File: config.mk
export PLATFORM = asap7
export DESIGN_NAME = clk_div_prog_flat
export DESIGN_NICKNAME = d
export VERILOG_FILES = /design/src/rtl/clk_div_prog_if.sv /design/src/rtl/clk_div_prog.sv /design/src/flat_wrapper.sv
export SDC_FILE = /design/constraint.sdc
export NUM_CORES = 1
export LEC_CHECK = 0
export BUFFER_PORTS_ARGS = -buffer_cell BUFx2_ASAP7_75t_R
export CORE_MARGIN = 1.2
export CORE_UTILIZATION = 40
export CORNER = BC
export DETAILED_ROUTE_END_ITERATION = 8
export GPL_TIMING_DRIVEN = 0
export PLACE_DENSITY = 0.6
export SKIP_CTS_REPAIR_TIMING = 1
export SYNTH_ARGS = -nofsm -noshare
export SYNTH_HDL_FRONTEND = slang
export SYNTH_SLANG_ARGS = --single-unit
File: constraint.sdc
# times in ps, capacitances in fF
create_clock -name clk27m_i -period 570 [get_ports clk27m_i]
set_clock_uncertainty 15 [all_clocks]
set_input_delay 114 -clock clk27m_i [delete_from_list [all_inputs] [get_ports clk27m_i]]
set_output_delay 114 -clock clk27m_i [all_outputs]
set_load 2 [all_outputs]
File: src/rtl/clk_div_prog_if.sv
// rtl/clk_div_prog_if.sv - control/status bundle for clk_div_prog (sync_in present with CLKDIV_SYNC_EN)
interface clk_div_prog_if #(
  parameter int CNT_W = 16
);
  logic             en;
  logic [CNT_W-1:0] div_in;
  logic             div_load;
`ifdef CLKDIV_SYNC_EN
  logic             sync_in;
`endif
  logic             div_ack;
  logic             err_div;
  logic [CNT_W-1:0] div_cur;
  logic             clk_out;
  logic             tick;

  // Requester side: drives enable and divisor loads, observes status.
  modport master (
    output en, div_in, div_load,
`ifdef CLKDIV_SYNC_EN
    output sync_in,
`endif
    input  div_ack, err_div, div_cur, clk_out, tick
  );

  // Divider side.
  modport slave (
    input  en, div_in, div_load,
`ifdef CLKDIV_SYNC_EN
    input  sync_in,
`endif
    output div_ack, err_div, div_cur, clk_out, tick
  );
endinterface

File: src/rtl/clk_div_prog.sv
// rtl/clk_div_prog.sv - runtime-programmable glitch-free clock divider; optional CLKDIV_SYNC_EN adds sync_in
module clk_div_prog #(
  parameter int CNT_W       = 16,
  parameter int DIV_DEFAULT = 54,
  parameter int DIV_MIN     = 2
) (
  input  logic            clk27m_i,
  input  logic            rst_i,
  clk_div_prog_if.slave   ctl_io
);

  logic [CNT_W-1:0] cnt_q, cnt_d;
  logic [CNT_W-1:0] div_cur_q, div_cur_d;
  logic [CNT_W-1:0] pend_q, pend_d;
  logic             pend_valid_q, pend_valid_d;
  logic             clk_out_q, clk_out_d;
  logic             tick_q, tick_d;
  logic             ack_q, ack_d;
  logic             err_q, err_d;

  logic             wrap;
  logic             force_bnd;
  logic             apply;
  logic             load_ok;
  logic [CNT_W-1:0] low_len;

  // Forced period boundary from the external sync pulse (only while counting).
`ifdef CLKDIV_SYNC_EN
  assign force_bnd = ctl_io.en & ctl_io.sync_in;
`else
  assign force_bnd = 1'b0;
`endif

  // Next-state: counter, divisor hand-over and registered outputs derived from cnt_d.
  always_comb begin
    wrap    = ctl_io.en && (cnt_q == div_cur_q - CNT_W'(1));
    // A pending divisor lands only at a period boundary, or immediately when stopped.
    apply   = pend_valid_q && (!ctl_io.en || wrap || force_bnd);
    load_ok = ctl_io.div_load && (ctl_io.div_in >= CNT_W'(DIV_MIN));
    err_d   = ctl_io.div_load && (ctl_io.div_in < CNT_W'(DIV_MIN));
    ack_d   = apply;

    div_cur_d    = apply ? pend_q : div_cur_q;
    pend_d       = load_ok ? ctl_io.div_in : pend_q;
    // A load arriving on the apply edge becomes the next pending value.
    pend_valid_d = load_ok || (pend_valid_q && !apply);

    if (!ctl_io.en) begin
      cnt_d = apply ? '0 : cnt_q;
    end else if (wrap || force_bnd) begin
      cnt_d = '0;
    end else begin
      cnt_d = cnt_q + CNT_W'(1);
    end

    // Low phase is the ceiling half, so odd divisors spend the extra cycle low.
    low_len   = div_cur_d - (div_cur_d >> 1);
    clk_out_d = (cnt_d >= low_len);
    tick_d    = ctl_io.en && (cnt_d == div_cur_d - CNT_W'(1));
  end

  // State register; reset restarts the period and drops any pending divisor.
  always_ff @(posedge clk27m_i) begin
    if (rst_i) begin
      cnt_q        <= '0;
      div_cur_q    <= CNT_W'(DIV_DEFAULT);
      pend_q       <= '0;
      pend_valid_q <= 1'b0;
      clk_out_q    <= 1'b0;
      tick_q       <= 1'b0;
      ack_q        <= 1'b0;
      err_q        <= 1'b0;
    end else begin
      cnt_q        <= cnt_d;
      div_cur_q    <= div_cur_d;
      pend_q       <= pend_d;
      pend_valid_q <= pend_valid_d;
      clk_out_q    <= clk_out_d;
      tick_q       <= tick_d;
      ack_q        <= ack_d;
      err_q        <= err_d;
    end
  end

  assign ctl_io.div_ack = ack_q;
  assign ctl_io.err_div = err_q;
  assign ctl_io.div_cur = div_cur_q;
  assign ctl_io.clk_out = clk_out_q;
  assign ctl_io.tick    = tick_q;

endmodule

File: src/flat_wrapper.sv
// flat-port wrapper written by rule: the top's interface ports become plain ports
module clk_div_prog_flat 
#(
  parameter int CNT_W       = 16,
  parameter int DIV_DEFAULT = 54,
  parameter int DIV_MIN     = 2
)
  (clk27m_i, rst_i, ctl_io_en, ctl_io_div_in, ctl_io_div_load, ctl_io_div_ack, ctl_io_err_div, ctl_io_div_cur, ctl_io_clk_out, ctl_io_tick);
  clk_div_prog_if #(.CNT_W(CNT_W)) ctl_io_i ();
  input  logic clk27m_i;
  input  logic rst_i;
  input wire logic [$bits(ctl_io_i.en)-1:0] ctl_io_en;
  input wire logic [$bits(ctl_io_i.div_in)-1:0] ctl_io_div_in;
  input wire logic [$bits(ctl_io_i.div_load)-1:0] ctl_io_div_load;
  output wire logic [$bits(ctl_io_i.div_ack)-1:0] ctl_io_div_ack;
  output wire logic [$bits(ctl_io_i.err_div)-1:0] ctl_io_err_div;
  output wire logic [$bits(ctl_io_i.div_cur)-1:0] ctl_io_div_cur;
  output wire logic [$bits(ctl_io_i.clk_out)-1:0] ctl_io_clk_out;
  output wire logic [$bits(ctl_io_i.tick)-1:0] ctl_io_tick;
  assign ctl_io_i.en = ctl_io_en;
  assign ctl_io_i.div_in = ctl_io_div_in;
  assign ctl_io_i.div_load = ctl_io_div_load;
  assign ctl_io_div_ack = ctl_io_i.div_ack;
  assign ctl_io_err_div = ctl_io_i.err_div;
  assign ctl_io_div_cur = ctl_io_i.div_cur;
  assign ctl_io_clk_out = ctl_io_i.clk_out;
  assign ctl_io_tick = ctl_io_i.tick;
  clk_div_prog #(.CNT_W(CNT_W), .DIV_DEFAULT(DIV_DEFAULT), .DIV_MIN(DIV_MIN)) u_core (.clk27m_i(clk27m_i), .rst_i(rst_i), .ctl_io(ctl_io_i));
endmodule
# Yosys cells after proc, flatten, opt, wreduce, memory -nomap -nowiden
# Cells that the tools add are included.
# op_classes
order_cmp	3
mux	4
div	0
bitwise	0
n_reduce_logical	10
addsub	4
n_mul	0
n_eq_ne	2
shifts	0
# op_table
operator	count
$mux W16	4
$eq A16 B16 Y1	2
$sub A16 B1 Y16 const B	2
$add A16 B1 Y16 const B	1
$ge A16 B16 Y1	1
$ge A16 B2 Y1 const B	1
$lt A16 B2 Y1 const B	1
$sub A16 B15 Y16	1
$logic_and A1 B1 Y1	6
$logic_not A1 Y1	2
$logic_or A1 B1 Y1	2
# totals
register_bits	53
latchBits	0
mem_bits_ro	0
mem_count	0
ram_bits	0

# Depth between registers and ports, before layout
# Gate-level depths: netlist of run 1.
# logic_depth
word_depth	9
ltp_mapped	17
ltp_nobuf	14

# Worst setup path after synthesis of run 1
# OpenSTA, ideal clock, no wires.
# synth_path
path_kind	reg2reg
from	reg u_core.div_cur_q[2] (netlist: u_core.ctl_io.div_cur[2])
to	reg u_core.tick_q (netlist: u_core.ctl_io.tick)
t_required_ps	539.6
slack_ps	101.8
stages_incl_launch_ff	16
n_path_buf	1
t_arrival_ps	437.9
path_cell_list	DFFHQNx1 > AND5x2 > AND4x1 > XNOR2x2 > OR5x1 > OR5x1 > BUFx6f > AO21x2 > AO21x2 > NOR2x2 > AND3x4 > AND3x1 > AND3x4 > XNOR2x1 > AND5x1 > AND4x2
# synth_via
elab_chain_cells	9
# synth_rtl
element	line_no	source
from (decl)	clk_div_prog.sv:13	logic [CNT_W-1:0] div_cur_q, div_cur_d;
from (signal assigned)	clk_div_prog.sv:66	div_cur_q <= CNT_W'(DIV_DEFAULT);
from (signal assigned)	clk_div_prog.sv:75	div_cur_q <= div_cur_d;
$sub A16 B1 Y16	clk_div_prog.sv:36	wrap = ctl_io.en && (cnt_q == div_cur_q - CNT_W'(1));
$eq A16 B16 Y1	clk_div_prog.sv:36	
$logic_and A1 B1 Y1	clk_div_prog.sv:36	
$logic_or A1 B1 Y1	clk_div_prog.sv:38	apply = pend_valid_q && (!ctl_io.en || wrap || force_bnd);
$logic_and A1 B1 Y1	clk_div_prog.sv:38	
$mux W16 (on tied branches)	clk_div_prog.sv:43, clk_div_prog.sv:49	
$sub A16 B1 Y16 or $mux W16 (tied branches)	clk_div_prog.sv:59, clk_div_prog.sv:48	
$eq A16 B16 Y1 (*)	clk_div_prog.sv:59	tick_d = ctl_io.en && (cnt_d == div_cur_d - CNT_W'(1));
$logic_and A1 B1 Y1 (*)	clk_div_prog.sv:59	
to (signal assigned)	clk_div_prog.sv:79	tick_q <= tick_d;
to (decl)	clk_div_prog.sv:17	logic tick_q, tick_d;
# Every way passes the cells marked *; elsewhere a longest branch is shown, timed or not.
# A chain may end at the register's enable or synchronous reset.

# Worst setup path after layout of run 1
# Same ends and word-level chain as after synthesis.

==> impl_metrics.yaml, run 1 <==
status:
  status: "finished, final reports clean"
drt:
  dr_wl_m4_um: 78
  wl_m2_um: 609
  ant_nets: 0
  drt-pass1-iter-count: 4
  vias: 5083
  post_drt_wl_per_cell_um: 2.14
  drc: 0
  drt_iter0_markers: 119
  routed.top_layer: "M5"
  routed_wl_um: 1510
  via_per_inst: 7.22
  route.m3.wl_um: 794
clock_tree:
  ctsHtreeMaxLevel: 2
  cts_tree: "done"
  cts_sinks: 53
  clk_pin_slew_ps: 23
  clk_latency_ps: 45
  cts.path.max_buffers: 2
  numCtsBuffers: 5
  root_buffer: "BUFx4"
setup_path:
  ff2ff_path_depth: 15
  reg2reg_slack_ps: 65
  startpoint_type: "flip-flop"
  crit_path_end: "u_core.ctl_io.tick"
  endpoint_kind: "flip-flop"
  cp-startpoint: "u_core.ctl_io.div_cur[2]"
  timing.rr.start: "u_core.ctl_io.div_cur[2]"
  critical_path.reg2reg.endpoint: "u_core.ctl_io.tick"
  critPathMaxFanout: 10
  required_ps: 591
  critPathArrivalTime_ps: 526
  critPathKind: "reg -> reg"
sta:
  finalCritPeriodShare: 0.886
  setup_violations: 0
  hold_viol_final: 0
  tightest_slew_ps: 55.5
  min_period_ps: 505
  final_max_slew_viol_count: 0
  max_freq_ghz: 1.98
  max_slew_margin: 0.827
  rsz0062_at_grt: "false"
  setup-tns-final_ps: 0
  setup_ws_ps: 64.8
floorplan:
  die_x_um: 15.5
  dieArea_um2: 241
  ios: 40
  start_util: 0.407
  die_h_um: 15.5
  rows: 48
  fp.coreArea_um2: 169
logic_synthesis:
  syn_area_per_cell_um2: 0.123
  synth_cells: 562
  async_flop_share: 0
  synth_ff_type: "DFFHQNx1"
  synth_seq_cells: 53
  yosysTopAreaCell: "DFFHQNx1"
  yosys-top-cells-area: "DFFHQNx1 22%, XNOR2x2 12%, NAND2x1 6.0%, OA211x2 4.7%, XOR2x2 4.7%"
  synthesis.nets: 582
  yosys_warnings: 1
  yosysMostFrequentCell: "DFFHQNx1"
  yosysSeqAreaShare: 0.224
  netlist.area_leader.share: 0.224
  yosysUniqueCellTypes: 45
  synthTopCellsByCount: "53 x DFFHQNx1, 52 x XNOR2x2, 47 x NAND2x1, 46 x INVx1"
  synth_area_um2: 69.0
place:
  numPortBuffers: 38
  gp_congestion: 0.576
  hpwl_um: 1240
  dp_cells: 696
  pre_cts_ws_ps: 69.2
power_and_ir_drop:
  p_leak_nw: 52.2
  worst_ir_drop_vdd_v: 0.00162
  p_per_area_mw_per_mm2: 4810
  design_power_total_uw: 362
global_routing:
  grt_pass1_wl_um: 2350
  track_usage: 0.0747
  grt_max_degree: 16
  grt_pass1_vias: 4801
  gr-total-overflow: 0
flow_run:
  maxCapViolations: 0
cells_and_area:
  antenna_cells: 0
  fin_cells: 704
  final_layout_size_suffix_gt1_frac: 0.439
  fillCellCount: 867
  fin_util: 0.445
  syn_to_final_growth_pct: 9.19
  nets: 627
hold_path:
  hold_start: "u_core.pend_q[11]"
  hold_class: "reg -> reg"
[power by group]
| group | internal, mW | switching (mW) |
|---|---|---|
| Clock | 0.0287 | 0.0453 |
| Sequential | 0.146 | 0.00654 |
| Combinational | 0.0702 | 0.0652 |
| Total | 0.245 | 0.117 |
[how the worst min path moves through the flow]
stage / end / slack (ps) / cells after the start
after CTS: u_core.pend_q[11] / 43 / 2
after global routing: u_core.pend_q[4] / 45 / 2
final: u_core.pend_q[11] / 43 / 2
after detailed placement: u_core.pend_q[11] / 43 / 2
after floorplan: u_core.pend_q[11] / 40 / 2
after global placement: u_core.pend_q[11] / 42 / 2
[kinds of logic after synthesis]
| logic type | count (synthesis) | synth area share |
|---|---|---|
| and+or+nand+nor | 224 | 0.313 |
| AOI/OAI and AO/OA | 128 | 0.217 |
| buffers and inverters | 81 | 0.0700 |
| xor gates and xnor gates | 73 | 0.170 |
| DFF | 53 | 0.224 |
| adders and majority gates | 3 | 0.00571 |
[layout by cell type, fill, tap and decap left out, types with 11 or more instances in the layout]
cell / synthesis / final
OAI21x1: 13 / 13
AND4x1: 12 / 12
XNOR2x2: 52 / 52
OA211x2: 28 / 28
OR4x1: 11 / 11
XOR2x2: 20 / 20
INVx1: 46 / 46
AOI21x1: 16 / 16
AO21x1: 29 / 29
AND3x1: 29 / 29
BUFx2: 27 / 66
NOR2x1: 25 / 25
OA21x2: 17 / 17
OR3x1: 22 / 22
AND2x2: 29 / 29
NAND2x1: 47 / 47
DFFHQNx1: 53 / 53
OR2x2: 17 / 17
[per-stage QoR]
step | hold slack (ps) | area, um^2
floorplan | 40.4 | 69.0
global placement | 42.1 | 74.5
detailed placement | 42.6 | 74.5
CTS | 43.3 | 75.3
global route | 45.3 | 75.3
finish | 43.0 | 75.3
[worst max-delay path, stage by stage, from the launching register on]
cell	delay, ps
DFFHQNx1	59
AND5x2	45
AND4x1	33
XNOR2x2	27
OR5x1	40
OR5x1	39
BUFx6f	18
AO21x2	25
AO21x2	25
NOR2x2	13
AND3x4	26
AND3x1	24
AND3x4	22
XNOR2x1	16
AND5x1	30
AND4x2	27
[per-layer routing]
| metal | GRT usage | vias up |
|---|---|---|
| M1 | - | 2045 |
| M2 | 0.165 | 2809 |
| M3 | 0.167 | 203 |
| M4 | 0.0126 | 26 |
| M5 | 0.0134 | 0 |
| M6 | 0 | 0 |
| M7 | 0 | - |
[cell type report]
class                           instances  area, um^2  share of cell area
Tap cell                               96        2.80              0.0372
Buffer                                 35        2.81              0.0374
Timing Repair Buffer                   38        2.77              0.0368
Sequential cell                        53        15.5               0.205
Multi-Input combinational cell        428        48.7               0.647
Clock buffer                            7       0.700             0.00929
Clock inverter                          1      0.0729            0.000968
Inverter                               46        2.01              0.0267
[registers in the layout, indices dropped and copies added (netlist names)]
name / flops
u_core.cnt_q: 16
u_core.ctl_io.div_cur: 16
u_core.pend_q: 16
u_core.ctl_io.clk_out: 1
u_core.ctl_io.div_ack: 1
u_core.ctl_io.err_div: 1
u_core.ctl_io.tick: 1
u_core.pend_valid_q: 1
No activity file was read; power rests on OpenSTA's default activity.
==> run 2, diff against run 1 <==
--- a/config.mk
+++ b/config.mk
@@ -12,6 +12,7 @@
 export DETAILED_ROUTE_END_ITERATION = 8
 export GPL_TIMING_DRIVEN = 0
 export PLACE_DENSITY = 0.6
+export RECOVER_POWER = 50
 export SKIP_CTS_REPAIR_TIMING = 1
 export SYNTH_ARGS = -nofsm -noshare
 export SYNTH_HDL_FRONTEND = slang
==> constraint.sdc (replaced) <==
# times in ps, capacitances in fF
create_clock -name clk27m_i -period 590 [get_ports clk27m_i]
set_clock_uncertainty 15 [all_clocks]
set_input_delay 118 -clock clk27m_i [delete_from_list [all_inputs] [get_ports clk27m_i]]
set_output_delay 118 -clock clk27m_i [all_outputs]
set_load 2 [all_outputs]
==> impl_metrics.yaml, run 2 (synthesis results as in run 1) <==
clock_tree:
  root_buffer: "BUFx4"
  numCtsBuffers: 5
  cts.path.max_buffers: 2
  ctsHtreeMaxLevel: 2
  clk_latency_ps: 45
  clk_pin_slew_ps: 23
  cts_tree: "done"
  cts_sinks: 53
floorplan:
  rows: 48
  die_x_um: 15.5
  fp.coreArea_um2: 169
  dieArea_um2: 241
  die_h_um: 15.5
  start_util: 0.407
  ios: 40
place:
  dp_cells: 696
  gp_congestion: 0.576
  pre_cts_ws_ps: 89.2
  postPlaceCellArea_um2: 74.5
  numPortBuffers: 38
  hpwl_um: 1240
hold_path:
  holdPathEnd: "u_core.pend_q[11]"
  hold_class: "reg -> reg"
  hold_start: "u_core.pend_q[11]"
  holdPathStages: 2
cells_and_area:
  fin_util: 0.443
  fin_cells: 704
  nets: 627
  most-common-layout-cells: "69 x BUFx2, 53 x DFFHQNx1, 52 x XNOR2x2"
  multi_input_area_um2: 48.5
  fillCellCount: 868
  final_layout_size_suffix_gt1_frac: 0.438
  layout.cells.most_common: "BUFx2"
  antenna_cells: 0
  register_area_um2: 15.5
  design_area_um2: 75.0
  syn_to_final_growth_pct: 8.75
setup_path:
  timing.rr.start: "u_core.ctl_io.div_cur[0]"
  reg2reg_slack_ps: 68
  critPathKind: "reg -> reg"
  critPathArrivalTime_ps: 544
  ff2ff_path_depth: 16
  critical_path.reg2reg.endpoint: "u_core.ctl_io.tick"
  required_ps: 611
  endpoint_kind: "flip-flop"
  startpoint_type: "flip-flop"
  critPathMaxFanout: 10
sta:
  tightest_slew_ps: 64.6
  hold_viol_final: 0
  setup-tns-final_ps: 0
  setup_violations: 0
  fin_hold_ws_ps: 43.0
  min_period_ps: 522
  finalCritPeriodShare: 0.886
  max_freq_ghz: 1.91
  final_max_slew_viol_count: 0
  setup_ws_ps: 67.5
  rsz0062_at_grt: "false"
  max_slew_margin: 0.798
global_routing:
  grt_pass1_wl_um: 2350
  use_m3: 0.167
  busiest_layer: "M3"
  gr-total-overflow: 0
  use_m2: 0.165
  grt_pass1_vias: 4801
  grtUsagem4: 0.0126
  grt_max_degree: 16
  track_usage: 0.0747
drt:
  routed_wl_um: 1510
  post_drt_wl_per_cell_um: 2.14
  drt-pass1-iter-count: 4
  drc: 0
  vias: 5121
  via_per_inst: 7.27
  ant_nets: 0
  drt_iter0_markers: 124
power_and_ir_drop:
  worst_ir_drop_vdd_v: 0.00157
  p_leak_nw: 51.9
  p_per_area_mw_per_mm2: 4660
  design_power_total_uw: 349
status:
  status: "finished, final reports clean"
flow_run:
  maxCapViolations: 0
## run 2: worst max path at each step
stage	from	to	slack (ps)	depth (start not counted)
floorplan	u_core.ctl_io.div_cur[2]	u_core.ctl_io.tick	122	15
global placement	u_core.ctl_io.div_cur[2]	u_core.ctl_io.tick	90	15
detailed placement	u_core.ctl_io.div_cur[2]	u_core.ctl_io.tick	89	15
CTS	u_core.ctl_io.div_cur[2]	u_core.ctl_io.tick	91	15
global route	u_core.ctl_io.div_cur[0]	u_core.ctl_io.tick	56	16
finish	u_core.ctl_io.div_cur[0]	u_core.ctl_io.tick	68	16
## run 2: critical path: stages, from the launching register on
cell and delay [ps]:
DFFHQNx1 38, BUFx2 26, AND5x1 54, AND4x1 36
XNOR2x2 27, OR5x1 40, OR5x1 39, BUFx6f 18
AO21x2 26, AO21x2 25, NOR2x2 14, AND3x4 25
AND3x1 24, AND3x4 22, XNOR2x1 16, AND5x1 30
AND4x2 27
## run 2: power breakdown
| group | internal [mW] | switching [mW] |
|---|---|---|
| combinational | 0.0675 | 0.0630 |
| clock | 0.0277 | 0.0437 |
| sequential | 0.141 | 0.00622 |
| total | 0.236 | 0.113 |
## run 2: area by class of cell
class / instances / share of cell area
Buffer: 35 / 0.0358
Tap cell: 96 / 0.0373
Clock inverter: 1 / 0.000972
Multi-Input combinational cell: 428 / 0.647
Clock buffer: 7 / 0.00933
Timing Repair Buffer: 38 / 0.0369
Inverter: 46 / 0.0268
Sequential cell: 53 / 0.206
## run 2: per-layer routing
| metal | routed length, um | up-vias |
|---|---|---|
| M2 | 606 | 2839 |
| M7 | 0 | - |
| M3 | 799 | 206 |
| M1 | - | 2045 |
| M6 | 0 | 0 |
| M5 | 26 | 0 |
| M4 | 77 | 31 |
==> run 3, diff against run 2 <==
==> constraint.sdc (replaced) <==
# times in ps, capacitances in fF
create_clock -name clk27m_i -period 548 [get_ports clk27m_i]
set_clock_uncertainty 15 [all_clocks]
set_input_delay 109.6 -clock clk27m_i [delete_from_list [all_inputs] [get_ports clk27m_i]]
set_output_delay 109.6 -clock clk27m_i [all_outputs]
set_load 2 [all_outputs]
==> impl_metrics.yaml, run 3 (synthesis results as in run 1) <==
setup_path:
  timing.rr.start: "u_core.ctl_io.div_cur[0]"
  endpoint_kind: "flip-flop"
  crit_path_end: "u_core.ctl_io.tick"
  critPathKind: "reg -> reg"
  required_ps: 569
  critPathArrivalTime_ps: 528
  critPathMaxFanout: 10
  ff2ff_path_depth: 16
  critical_path.reg2reg.endpoint: "u_core.ctl_io.tick"
  cp-startpoint: "u_core.ctl_io.div_cur[0]"
  startpoint_type: "flip-flop"
  reg2reg_slack_ps: 41
global_routing:
  track_usage: 0.0747
  gr-total-overflow: 0
  grt_pass1_wl_um: 2350
  grt_max_degree: 16
  grt_pass1_vias: 4801
cells_and_area:
  final_layout_size_suffix_gt1_frac: 0.439
  fin_util: 0.444
  antenna_cells: 0
  nets: 627
  syn_to_final_growth_pct: 9.00
  most-common-layout-cells: "69 x BUFx2, 53 x DFFHQNx1, 52 x XNOR2x2"
  layout.cells.most_common: "BUFx2"
  fin_cells: 704
sta:
  tightest_slew_ps: 56.1
  setup_ws_ps: 41.3
  setup-tns-final_ps: 0
  max_freq_ghz: 1.97
  max_slew_margin: 0.825
  setup_violations: 0
  finalCritPeriodShare: 0.925
  hold_viol_final: 0
  final_max_slew_viol_count: 0
  rsz0062_at_grt: "false"
  min_period_ps: 507
drt:
  drc: 0
  via_per_inst: 7.19
  route.m3.wl_um: 796
  drt_iter0_markers: 122
  routed_wl_um: 1510
  ant_nets: 0
  vias: 5064
  wl_m2_um: 608
  post_drt_wl_per_cell_um: 2.14
  drt-pass1-iter-count: 4
  dr_wl_m4_um: 74
clock_tree:
  ctsHtreeMaxLevel: 2
  clk_latency_ps: 45
  clk_pin_slew_ps: 23
  numCtsBuffers: 5
  cts_tree: "done"
  cts.path.max_buffers: 2
  root_buffer: "BUFx4"
  cts_sinks: 53
power_and_ir_drop:
  p_leak_nw: 52.0
  p_int_uw: 254
  p_clk_frac: 0.205
  seqPwrFrac: 0.422
  p_per_area_mw_per_mm2: 5000
  p_sw_uw: 122
  worst_ir_drop_vdd_v: 0.00169
  p_comb_frac: 0.374
  swShare: 0.324
place:
  numPortBuffers: 38
  dp_cells: 696
  hpwl_um: 1240
  pre_cts_ws_ps: 47.2
  gp_congestion: 0.576
status:
  status: "finished, final reports clean"
floorplan:
  rows: 48
  fp.coreArea_um2: 169
  die_h_um: 15.5
  dieArea_um2: 241
  ios: 40
  start_util: 0.407
  die_x_um: 15.5
flow_run:
  maxCapViolations: 0
hold_path:
  hold_class: "reg -> reg"
run 3: cell count changes in the layout (fill, tap and decap cells not counted):
cell / change
AND5x1: -1
AND5x2: +1
run 3: power by group through the flow:
stage	combinational (mW)	clock (mW)	sequential (mW)
final	0.141	0.0770	0.159
after global routing	0.146	0.0811	0.159
after CTS	0.141	0.0780	0.159
after detailed placement	0.140	0	0.165
after global placement	0.139	0	0.164
after floorplan	0.122	0	0.163
run 3: stage by stage:
| step | area, um^2 | hold WS [ps] | total power [mW] |
|---|---|---|---|
| floorplan | 69.0 | 40.4 | 0.285 |
| global placement | 74.5 | 42.1 | 0.304 |
| detailed placement | 74.5 | 42.6 | 0.305 |
| CTS | 75.3 | 43.3 | 0.378 |
| global route | 75.2 | 45.3 | 0.386 |
| finish | 75.2 | 43.0 | 0.376 |
run 3: final cells by class:
class | instances | area, um^2
multi-input cells | 428 | 48.7
clock buffers | 7 | 0.700
flip-flops and latches | 53 | 15.5
clock inverters | 1 | 0.0729
repair buffers | 38 | 2.77
well taps | 96 | 2.80
plain buffers | 35 | 2.68
fillers | 868 | 94.2
inverters | 46 | 2.01
run 3: worst max-delay path: stages, from the launching register on:
cell and delay, ps:
DFFHQNx1 38, BUFx2 27, AND5x2 41, AND4x1 33, XNOR2x2 27, OR5x1 40, OR5x1 39, BUFx6f 18
AO21x2 26, AO21x2 25, NOR2x2 14, AND3x4 26, AND3x1 24, AND3x4 22, XNOR2x1 16, AND5x1 30
AND4x2 27
run 3: worst min path at each step:
| stage | from | end | slack [ps] | depth (start not counted) |
|---|---|---|---|---|
| finish | u_core.pend_q[11] | u_core.pend_q[11] | 43 | 2 |
| detailed placement | u_core.pend_q[11] | u_core.pend_q[11] | 43 | 2 |
| global placement | u_core.pend_q[11] | u_core.pend_q[11] | 42 | 2 |
| global route | u_core.pend_q[4] | u_core.pend_q[4] | 45 | 2 |
| floorplan | u_core.pend_q[11] | u_core.pend_q[11] | 40 | 2 |
| CTS | u_core.pend_q[11] | u_core.pend_q[11] | 43 | 2 |
run 3: layer usage:
metal,part of all wire,GRT usage
M2,0.40,0.165
M3,0.53,0.167
M4,0.049,0.0126
M5,0.017,0.0134
M6,0,0
M7,0,0
